--- config.mk ---
export PLATFORM = asap7
export DESIGN_NAME = pc_sequencer
export DESIGN_NICKNAME = d
export VERILOG_FILES = /design/src/rtl/pc_sequencer_pkg.sv /design/src/rtl/pc_sequencer_next_mux.sv /design/src/rtl/pc_sequencer.sv
export SDC_FILE = /design/constraint.sdc
export NUM_CORES = 1
export LEC_CHECK = 0
export BUFFER_PORTS_ARGS = -buffer_cell BUFx2_ASAP7_75t_R
export CAP_MARGIN = 5
export CORE_UTILIZATION = 50
export CORNER = WC
export CTS_CLUSTER_SIZE = 14
export DETAILED_ROUTE_END_ITERATION = 7
export PLACE_DENSITY = 0.89
export SYNTH_ARGS = -nofsm -noshare
export SYNTH_HDL_FRONTEND = slang
export SYNTH_SLANG_ARGS = --single-unit
--- constraint.sdc ---
# times in ps, capacitances in fF
create_clock -name clk -period 1020 [get_ports clk]
set_input_delay 51 -clock clk [delete_from_list [all_inputs] [get_ports clk]]
set_output_delay 51 -clock clk [all_outputs]
set_load 1 [all_outputs]
--- src/rtl/pc_sequencer_pkg.sv ---
// Shared CPU definitions for the fetch-side program-counter sequencer:
// address width, instruction size, FSM state encoding and default vectors.
package pc_sequencer_pkg;

  localparam int PC_WIDTH    = 32;
  localparam int INSTR_BYTES = 4;

  localparam logic [PC_WIDTH-1:0] DEF_RESET_VECTOR = 32'h0000_0000;
  localparam logic [PC_WIDTH-1:0] DEF_TRAP_VECTOR  = 32'h0000_0100;

  typedef enum logic [1:0] {
    BOOT  = 2'd0,
    FETCH = 2'd1,
    HOLD  = 2'd2,
    DRAIN = 2'd3
  } seq_state_e;

endpackage

--- src/rtl/pc_sequencer_next_mux.sv ---
// Next-PC priority selection: trap > misaligned redirect > aligned redirect >
// sequential, merged with any pending event held by the sequencer.
module pc_next_mux
  import pc_sequencer_pkg::*;
#(
  parameter logic [PC_WIDTH-1:0] RESET_VECTOR = DEF_RESET_VECTOR,
  parameter logic [PC_WIDTH-1:0] TRAP_VECTOR  = DEF_TRAP_VECTOR
) (
  input  logic [PC_WIDTH-1:0] i_pc,
  input  logic                i_sel_boot,
  input  logic                i_sel_seq,
  input  logic                i_sel_evt,
  input  logic                i_trap,
  input  logic                i_redirect_valid,
  input  logic [PC_WIDTH-1:0] i_redirect_target,
  input  logic                i_pend_valid,
  input  logic                i_pend_trap,
  input  logic [PC_WIDTH-1:0] i_pend_target,
  output logic [PC_WIDTH-1:0] o_new_pc,
  output logic                o_evt_valid,
  output logic                o_evt_trap,
  output logic [PC_WIDTH-1:0] o_evt_target,
  output logic                o_misalign
);

  logic w_in_trap;
  logic w_in_redir;

  assign o_misalign = i_redirect_valid && (i_redirect_target[1:0] != 2'b00) && !i_trap;
  assign w_in_trap  = i_trap || o_misalign;
  assign w_in_redir = i_redirect_valid && !w_in_trap;

  // A trap replaces anything; a redirect replaces everything but a pending trap.
  always_comb begin
    o_evt_valid  = i_pend_valid;
    o_evt_trap   = i_pend_trap;
    o_evt_target = i_pend_target;
    if (w_in_trap) begin
      o_evt_valid  = 1'b1;
      o_evt_trap   = 1'b1;
      o_evt_target = TRAP_VECTOR;
    end else if (w_in_redir && !(i_pend_valid && i_pend_trap)) begin
      o_evt_valid  = 1'b1;
      o_evt_trap   = 1'b0;
      o_evt_target = i_redirect_target;
    end
  end

  always_comb begin
    o_new_pc = i_pc;
    if (i_sel_evt && o_evt_valid) begin
      o_new_pc = o_evt_target;
    end else if (i_sel_seq) begin
      o_new_pc = i_pc + PC_WIDTH'(INSTR_BYTES);
    end else if (i_sel_boot) begin
      o_new_pc = RESET_VECTOR;
    end
  end

endmodule

--- src/rtl/pc_sequencer.sv ---
// Fetch sequencer: drives the next PC every cycle, issues instruction fetches
// and defers redirects/traps that arrive mid-fetch until the fetch drains.
module pc_sequencer
  import pc_sequencer_pkg::*;
#(
  parameter logic [PC_WIDTH-1:0] RESET_VECTOR = DEF_RESET_VECTOR,
  parameter logic [PC_WIDTH-1:0] TRAP_VECTOR  = DEF_TRAP_VECTOR
) (
  input  logic                clk,
  input  logic                rst,
  input  logic [PC_WIDTH-1:0] pc,
  output logic [PC_WIDTH-1:0] new_pc,
  output logic                imem_req,
  output logic [PC_WIDTH-1:0] imem_addr,
  input  logic                imem_ack,
  input  logic                stall,
  input  logic                redirect_valid,
  input  logic [PC_WIDTH-1:0] redirect_target,
  input  logic                trap,
  output logic                instr_valid,
  output logic                misalign_err
);

  seq_state_e          r_state;
  logic                r_imem_req;
  logic                r_pend_valid;
  logic                r_pend_trap;
  logic [PC_WIDTH-1:0] r_pend_target;

  logic                w_fetch_ack;
  logic                w_drain_ack;
  logic                w_sel_evt;
  logic                w_pend_load;
  logic [PC_WIDTH-1:0] w_mux_pc;
  logic                w_evt_valid;
  logic                w_evt_trap;
  logic [PC_WIDTH-1:0] w_evt_target;
  logic                w_misalign;

  assign w_fetch_ack = (r_state == FETCH) && imem_ack;
  assign w_drain_ack = (r_state == DRAIN) && imem_ack;
  assign w_sel_evt   = !rst && ((r_state == BOOT) || (r_state == HOLD) || w_fetch_ack || w_drain_ack);
  // Events arriving while a fetch is outstanding are parked until its ack.
  assign w_pend_load = !rst && !imem_ack && w_evt_valid &&
                       ((r_state == FETCH) || (r_state == DRAIN));

  pc_next_mux #(
    .RESET_VECTOR (RESET_VECTOR),
    .TRAP_VECTOR  (TRAP_VECTOR)
  ) u_next_mux (
    .i_pc              (pc),
    .i_sel_boot        (r_state == BOOT),
    .i_sel_seq         (!rst && w_fetch_ack),
    .i_sel_evt         (w_sel_evt),
    .i_trap            (trap),
    .i_redirect_valid  (redirect_valid),
    .i_redirect_target (redirect_target),
    .i_pend_valid      (r_pend_valid),
    .i_pend_trap       (r_pend_trap),
    .i_pend_target     (r_pend_target),
    .o_new_pc          (w_mux_pc),
    .o_evt_valid       (w_evt_valid),
    .o_evt_trap        (w_evt_trap),
    .o_evt_target      (w_evt_target),
    .o_misalign        (w_misalign)
  );

  assign new_pc       = rst ? RESET_VECTOR : w_mux_pc;
  assign imem_req     = r_imem_req && !rst;
  assign imem_addr    = pc;
  assign instr_valid  = !rst && w_fetch_ack && !w_evt_valid;
  assign misalign_err = !rst && w_misalign;

  always_ff @(posedge clk) begin
    if (rst) begin
      r_state      <= BOOT;
      r_imem_req   <= 1'b0;
      r_pend_valid <= 1'b0;
      r_pend_trap  <= 1'b0;
    end else begin
      case (r_state)
        BOOT, HOLD: begin
          r_state    <= stall ? HOLD : FETCH;
          r_imem_req <= !stall;
        end
        FETCH, DRAIN: begin
          if (imem_ack) begin
            r_state      <= stall ? HOLD : FETCH;
            r_imem_req   <= !stall;
            r_pend_valid <= 1'b0;
            r_pend_trap  <= 1'b0;
          end else if (w_pend_load) begin
            r_state      <= DRAIN;
            r_imem_req   <= 1'b1;
            r_pend_valid <= 1'b1;
            r_pend_trap  <= w_evt_trap;
          end
        end
        default: begin
          r_state    <= BOOT;
          r_imem_req <= 1'b0;
        end
      endcase
    end
  end

  always_ff @(posedge clk) begin
    if (w_pend_load) begin
      r_pend_target <= w_evt_target;
    end
  end

endmodule

==> impl.org, run 1 <==
** Outcome
- Run status :: finished, final reports clean

** Routing
- In the routed design, unresolved DRC markers number 0.
- Routed vias/inst :: around 7.6
- Dividing the detail-routed wire length by the instance count gives 2.11 um.
- For this run, the detailed router's first-pass iteration total came to 4.
- After detailed routing, the total wire length is 1.38 mm.
- The count of nets left with antenna violations once routing finished came out at 0.
- First-iteration detailed-routing DRC count :: between 150 and 200
- Via count of the routed design :: 4975

** Power
- The analysis attributes to net switching a power of roughly 30 uW.
- Part of the total power dissipated in sequential elements :: 42.4%
- Internal portion of total power :: ~62 uW
- Switching part of the total :: approximately 32%
- Relative contribution of combinational cells to total power :: 38.8%
- Per report_power, the clock group accounts for between 10% and 20% of the total.
- Leakage Power :: about 700 nW
- Pwr per Cell Area :: around 1500 nW/um2
- The worst-case IR drop observed on VDD is roughly 840 uV.

** Place
- Summed over all nets, the half-perimeter wirelength after detailed placement is 1.08 mm.
- Input/output buffers :: 136
- Final estimated routing congestion in global placement :: between 0.5 and 0.6

** Logic synthesis
- The number of nets in the synthesized netlist is between 500 and 600.
- Cell taking the most area after synthesis :: DFFHQNx1_ASAP7_75t_R
- Total of flip-flops plus latches after synthesis :: 36
- For this run, the register share of the synthesized area comes to 19.9%.
- Number of different library cells in the post-synthesis netlist :: 31
- In the synthesized netlist the dominant register cell turns out to be DFFHQNx1_ASAP7_75t_R.
- Summing every instance area after synthesis gives 52.8 um2.
- Cell types occupying the most area after synthesis :: DFFHQNx1_ASAP7_75t_R (20%), BUFx2_ASAP7_75t_R (10%), AO21x1_ASAP7_75t_R (8.3%)
- Share of synthesized registers carrying an async set or reset :: 0%
- Number of cells produced by synthesis :: just under 500
- The top cell type by area accounts for 19.9% of the synthesized area.
- A synthesized cell averages 0.107 um2.
- For this run, the number of Yosys warnings is 1.

** Die
- Core area :: slightly above 100 um2
- Pin placement for this block handled roughly 140 I/O pins.
- The initial utilization of the core area, before any placement, comes to about half.
- Overall die width :: 12.3 um
- The floorplan has 37 rows.
- The die is 12.3 um tall.
- Area of the die :: ~150 um2

** Min path
- The worst hold path belongs to the class in2reg.
- Worst min-delay path endpoint :: r_pend_target[24]$_DFFE_PP_
- Startpoint of the worst hold path :: redirect_target[24]
- Cells on Worst Hold Path :: 2

** Setup path
- The slowest stage of the critical path is the DFFHQNx1_ASAP7_75t_R cell.
- Startpoint of the lowest-slack register-to-register path :: r_state[0]$_SDFFE_PP0P_
- The signal on the critical path passes through INVx1 > AND4x1 > AND4x2 > AND4x1 > NOR3x1 > BUFx2.
- Endpoint of the lowest-slack register-to-register path :: r_pend_target[31]$_DFFE_PP_
- Maximum fanout along the worst path :: 18
- Family with the most delay on the worst path :: simple AND/OR/NAND/NOR gates
- Required arrival time at the worst endpoint :: between 900 and 1000 ps
- The critical path contains buffers and inverters numbering 2 combined.
- FF-to-FF path depth :: 4
- The worst register-to-register path has a setup slack of 520 ps.
- STA classifies the critical path startpoint as a flip-flop.
- Critical path start-end classification :: reg2out
- STA classifies the critical path endpoint as an output pin.
- Critical path data arrival time :: 633 ps
- Critical path's largest stage delay :: 150 ps
- Cell occurring most often along the worst timing path :: AND4x1_ASAP7_75t_R

** Global route
- Entering global routing, the biggest net connects 33 pins.
- The via count of the first global-routing pass was between 4k and 5k.
- Global routing usage summed across all routing layers :: between 10% and 20%
- For this run the aggregate overflow at the end of global routing stands at 0.
- The first global-routing pass estimated approximately 2.1 mm of wire.

** STA
- Final clock period utilization by the worst path :: between 60% and 70%
- Final clock skew :: between 6 and 7 ps
- The final max-slew violation count came to 0.
- Number of hold violations in the final report :: 0
- In this run the tightest slew margin relative to its limit is 11.6%.
- Maximum frequency from static timing analysis :: between 1000 and 1500 MHz
- Slew at the pin with the worst max-slew slack :: 283 ps
- Setup repair after global routing left no endpoint under its margin.
- Worst hold slack after final layout :: approximately 1.5 ps
- Setup violations remaining at the end of the flow were counted as 0.
- The smallest clock period supported by the final layout is computed as about 680 ps.
- Sum of negative setup slack :: 0 ps

** Layout
- Summing all multi-input logic gate instances after layout gives 33.1 um2.
- Sequential Area :: approximately 10 um2
- Area overhead of the layout relative to synthesis :: 15.4%
- Fill cell count :: roughly 560
- # nets final :: 650
- Fraction of layout cells with a size suffix above 1 :: about 45%
- Antenna diode instance count :: 0

** Clock tree
- The tree is rooted in a BUFx2_ASAP7_75t_R.
- Total CTS buffers :: 5
- The clock drives 36 sinks.
- CTS hold repair buffers :: 2
- Number of buffers added for setup after CTS :: 0
- The number of gates resized after CTS was 0.
- Clock insertion delay at the later pin of the skew report :: between 70 and 80 ps
- CTS H-tree depth :: 2
- Number of buffers between clock root and the deepest sink :: 2
- Clock-pin slew was measured on the worst setup and hold paths at about 52 ps.
- TritonCTS built the clock tree.

** Flow run
- Max-cap violations in this run came to 0.
==> synthesized netlist by cell type, drive strengths merged (7+ instances only) <==
cell type / n
AO21: 50
AND2: 30
AND5: 9
DFFHQN: 36
INV: 64
AND3: 26
OA211: 33
NAND2: 29
AO22: 29
OA21: 11
BUF: 84
AND4: 24
OR4: 7
OAI21: 13
==> metal layers <==
layer,wire length (um),vias up,global-route usage [%]
M7,0,-,0
M6,0,0,0
M5,62,0,3.02
M4,219,73,3.78
M3,627,478,20.0
M2,472,2531,25.5
M1,-,1893,-
==> layout by cell type, fill, tap and decap left out <==
master and count:
AND2x2_ASAP7_75t_R 30, AND3x1_ASAP7_75t_R 26, AND4x1_ASAP7_75t_R 14, AND4x2_ASAP7_75t_R 10, AND5x1_ASAP7_75t_R 8, AND5x2_ASAP7_75t_R 1
AO21x1_ASAP7_75t_R 50, AO221x1_ASAP7_75t_R 2, AO22x1_ASAP7_75t_R 29, AO32x1_ASAP7_75t_R 6, AOI211x1_ASAP7_75t_R 5, AOI21x1_ASAP7_75t_R 5
AOI22x1_ASAP7_75t_R 1, BUFx2_ASAP7_75t_R 167, BUFx4f_ASAP7_75t_R 2, DFFHQNx1_ASAP7_75t_R 36, INVx1_ASAP7_75t_R 63, INVx2_ASAP7_75t_R 1
NAND2x1_ASAP7_75t_R 29, NAND3x1_ASAP7_75t_R 3, NOR2x1_ASAP7_75t_R 6, NOR3x1_ASAP7_75t_R 5, OA211x2_ASAP7_75t_R 33, OA21x2_ASAP7_75t_R 11
OA31x2_ASAP7_75t_R 3, OAI21x1_ASAP7_75t_R 13, OR2x2_ASAP7_75t_R 4, OR3x1_ASAP7_75t_R 5, OR4x1_ASAP7_75t_R 7, OR5x1_ASAP7_75t_R 5
==> flip-flops by register name, summed over array words and instances (netlist names) <==
register,count
r_pend_target,32
r_pend_trap,1
r_pend_valid,1
r_state,2
==> power by group through the flow <==
stage / Combinational, mW / Clock (mW) / Sequential (mW)
after floorplan: 0.0267 / 0 / 0.0404
after global placement: 0.0343 / 0 / 0.0409
after detailed placement: 0.0347 / 0 / 0.0410
after CTS: 0.0349 / 0.0172 / 0.0396
after global routing: 0.0379 / 0.0182 / 0.0397
final: 0.0362 / 0.0175 / 0.0396
==> logic make-up (layout without fill, tap and decap cells) <==
| kind of cell | count (synthesis) | count (layout) | synth area share, % |
|---|---|---|---|
| buffers and inverters | 148 | 233 | 17.5 |
| flip-flops | 36 | 36 | 19.9 |
| AO/OA/AOI/OAI | 158 | 158 | 33.9 |
| AND/OR/NAND/NOR | 153 | 153 | 28.7 |
==> metrics by stage <==
stage | util, % | power (mW) | instances | setup slack (ps) | instance area [um2]
4_1_cts | 58.2 | 0.0916 | 632 | 348 | 59.3
2_1_floorplan | - | 0.0671 | 495 | 575 | 52.8
3_5_place_dp | 57.5 | 0.0757 | 623 | 442 | 58.6
6_report | 59.8 | 0.0932 | 654 | 336 | 60.9
3_3_place_gp | 57.5 | 0.0752 | 623 | 455 | 58.6
5_1_grt | 59.8 | 0.0959 | 654 | 319 | 60.9
==> cell type report <==
type,instances,share of cell area [%]
clock buffers,7,0.981
inverters,64,4.62
multi-input cells,311,54.3
flip-flops and latches,36,17.2
well taps,74,3.54
repair buffers,162,19.4
==> worst max path at each step <==
stage | from | endpoint | slack [ps] | cells past startpoint
2_1_floorplan | r_pend_valid$_SDFFE_PP0P_ | new_pc[22] | 575 | 8
3_3_place_gp | r_state[0]$_SDFFE_PP0P_ | new_pc[30] | 455 | 6
3_5_place_dp | r_state[0]$_SDFFE_PP0P_ | new_pc[30] | 442 | 6
4_1_cts | r_state[0]$_SDFFE_PP0P_ | new_pc[30] | 348 | 6
5_1_grt | r_state[0]$_SDFFE_PP0P_ | new_pc[28] | 319 | 6
6_report | r_state[0]$_SDFFE_PP0P_ | new_pc[30] | 336 | 6
No activity file was read; power rests on OpenSTA's default activity.
==> inputs of run 2 (changes only) <==
CORE_UTILIZATION = 48   (was 50)
PLACE_DENSITY = 0.9   (was 0.89)
clock period = 560 ps   (was 1020 ps; I/O delays follow)
==> impl.org, run 2 (synthesis gave the netlist of run 1 again) <==
** Clock tree
- Total CTS buffers :: 5 (unchanged)
- The number of levels in the clock H-tree was 2 (unchanged).
- TritonCTS Sinks :: 36 (unchanged)
- Root buffer cell :: BUFx2_ASAP7_75t_R (unchanged)
- TritonCTS clock tree :: done (unchanged)
- The post-CTS clock slew at the launch and capture registers of the worst setup and hold paths was 53 ps (was 52 ps).
- The buffer depth of the longest clock path came to 2 (unchanged).
- Clock insertion delay at the later pin of the skew report :: 78 ps (about the same)

** Routing
- Residual antenna-violating net count after detailed routing :: 0 (unchanged)
- Sum of M3 wire segment lengths after detailed routing :: 677 um (was 627 um)
- Routed M2 length :: 456 um (was 472 um)
- Routed len/inst :: 2.10 um (was 2.11 um)
- The number of iterations in the first detailed-routing pass is 4 (unchanged).
- The topmost layer with routed signal wires is M5 (unchanged).
- The number of vias in the routed layout came to 5068 (was 4975).
- The via density per instance is 7.43 (was 7.61).
- The detailed-route wire length came to 1.43 mm (was 1.38 mm).
- The remaining design rule violation count was 0 (unchanged).
- The wire length on M4 is 229 um (was 219 um).
- First-iteration detailed-routing DRC count :: 154 (was 159)

** Layout
- The most common cell after layout, fill and taps aside was BUFx2_ASAP7_75t_R (unchanged).
- Final cell count without fillers :: 682 (was 654)
- Most flops, register :: r_pend_target (unchanged)
- Antenna diode instance count :: 0 (unchanged)
- Registers with the most flip-flops :: r_pend_target (32), r_state (2) (unchanged)
- The flip-flop count of the largest register, all copies and words added was 32 (unchanged).
- The total number of nets in the final design came to 676 (was 650).
- Area overhead of the layout relative to synthesis :: 19.3% (was 15.4%)
- Most used cells in the layout excluding fill and tap cells :: BUFx2_ASAP7_75t_R (189), INVx1_ASAP7_75t_R (63), AO21x1_ASAP7_75t_R (50) (was BUFx2_ASAP7_75t_R (167), INVx1_ASAP7_75t_R (63), AO21x1_ASAP7_75t_R (50))
- The fraction of layout cells with a size suffix above 1 is 48.0% (was 45.2%).

** Power
- Pwr per Cell Area :: 2730 nW/um2 (was 1530 nW/um2)
- The reported leakage power came to 735 nW (was 701 nW).
- The highest ir drop seen on vdd was 1640 uV (was 835 uV).

** Place
- Input/output buffers :: 136 (unchanged)
- The number of placed cells counting well taps is 633 (was 623).
- The worst slack at placement was 72.8 ps (was 442 ps).
- Final estimated routing congestion in global placement :: 0.594 (was 0.570)
- The placed wire-length estimate was 1.12 mm (was 1.08 mm).

** Global route
- The first-pass GRT wire length was 2.19 mm (was 2.14 mm).
- The maximum number of pins on one net before global-route repair is 33 (unchanged).
- Via count of the first global-routing pass :: 4825 (was 4478)
- The total congestion overflow came to 0 (unchanged).
- Global routing usage summed across all routing layers :: 10.9% (was 10.7%)

** STA
- For the finished layout, the period the worst path requires is about 550 ps.
- Final clock period utilization by the worst path :: between 90% and 100%
- The total count of hold-check failures in the final report is 0 (unchanged).
- Setup-violating endpoint count in the final report :: 0 (unchanged)
- Final clock skew :: 7.24 ps (was 6.82 ps)
- Max-slew violation total from the final report :: 0 (unchanged)
- Maximum frequency from static timing analysis :: between 1500 and 2000 MHz
- The worst slack on hold paths was 3.54 ps (was 1.54 ps).
- Slew at the pin with the worst max-slew slack :: 276 ps (was 283 ps)
- Worst path setup slack after routing :: 5.37 ps (was 336 ps)
- Worst relative slew slack :: 13.8% (was 11.6%)
- Setup repair after global routing missed its margin :: true (was false)

** Setup path
- The data required time at the worst endpoint came to 532 ps (was 969 ps).
- Critical path data arrival time :: 527 ps (was 633 ps)
- The nature of the critical path endpoint is an output pin (unchanged).
- Maximum fanout along the worst path :: 11 (was 18)
- The launching element type of the critical path is a flip-flop (unchanged).
- Critical path start-end classification :: reg2out (unchanged)

** Flow run
- Number of maximum-capacitance constraint violations :: 0 (unchanged)

** Min path
- The class of the worst hold path was in2reg (unchanged).

** Die
- Row count :: 38 (was 37)
- IO Count :: 137 (unchanged)
- The die height is 12.5 um (was 12.3 um).
- Initial Util :: 49.4% (was 51.8%)
- Core area :: 107 um2 (was 102 um2)
- Area of the die :: 156 um2 (was 151 um2)
- The die outline width is 12.5 um (was 12.3 um).

** Outcome
- Run status: finished, final reports clean (unchanged).
==> run 2: changes by cell type in the layout (fill, tap and decap cells not counted) <==
cell                  before  now
AND4x1_ASAP7_75t_R        14   13
DFFHQNx2_ASAP7_75t_R       0    1
OR4x1_ASAP7_75t_R          7    6
OR4x2_ASAP7_75t_R          0    1
AND4x2_ASAP7_75t_R        10   11
BUFx3_ASAP7_75t_R          0    4
BUFx2_ASAP7_75t_R        167  189
DFFHQNx1_ASAP7_75t_R      36   35
==> run 2: final timing paths <==
check,startpoint,end,slack [ps],depth (start not counted)
worst max-delay path,r_state[0]$_SDFFE_PP0P_,new_pc[11],5,6
worst min-delay path,redirect_target[9],r_pend_target[9]$_DFFE_PP_,4,3
worst max register to register,r_state[0]$_SDFFE_PP0P_,r_pend_target[18]$_DFFE_PP_,88,6
worst min register to register,r_pend_target[8]$_DFFE_PP_,r_pend_target[8]$_DFFE_PP_,82,1
==> run 2: final cells by class <==
| class | count | area, um2 |
|---|---|---|
| clock buffers | 7 | 0.598 |
| fillers | 567 | 43.9 |
| inverters | 64 | 2.81 |
| multi-input cells | 311 | 33.1 |
| flip-flops and latches | 36 | 10.5 |
| well taps | 76 | 2.22 |
| repair buffers | 188 | 13.8 |
==> run 2: layer usage <==
layer | vias to the layer above | GRT usage (%)
M7 | - | 0
M6 | 0 | 0
M5 | 0 | 3.52
M4 | 74 | 4.92
M3 | 464 | 21.4
M2 | 2585 | 23.3
M1 | 1945 | -
==> run 2: critical path, cell delays in order (launching register included) <==
cell and delay [ps]:
DFFHQNx1_ASAP7_75t_R 112, BUFx3_ASAP7_75t_R 53, OR4x2_ASAP7_75t_R 91, OA211x2_ASAP7_75t_R 58, OR3x1_ASAP7_75t_R 45, OA211x2_ASAP7_75t_R 53, BUFx2_ASAP7_75t_R 33
==> run 2: power by group <==
| part | switching, mW | internal [mW] |
|---|---|---|
| Sequential | 0.00323 | 0.0684 |
| Combinational | 0.0330 | 0.0347 |
| Clock | 0.0197 | 0.0122 |
==> run 2: repair_timing <==
item                                    in CTS  in global routing
hold endpoints to repair                    32                  4
resized for setup                            3                  2
hold buffers                                33                  4
setup buffers                                2                  3
endpoints found under the setup margin      15                  9
pin swaps                                    0                  3
==> run 2: metrics by stage <==
stage	TNS, ps	instance area, um2	util [%]	total power [mW]
floorplan	0	52.8	-	0.122
global placement	0	59.3	55.4	0.137
detailed placement	0	59.3	55.4	0.138
CTS	0	62.5	58.4	0.171
global route	-4.79	63.0	58.9	0.177
finish	0	63.0	58.9	0.172
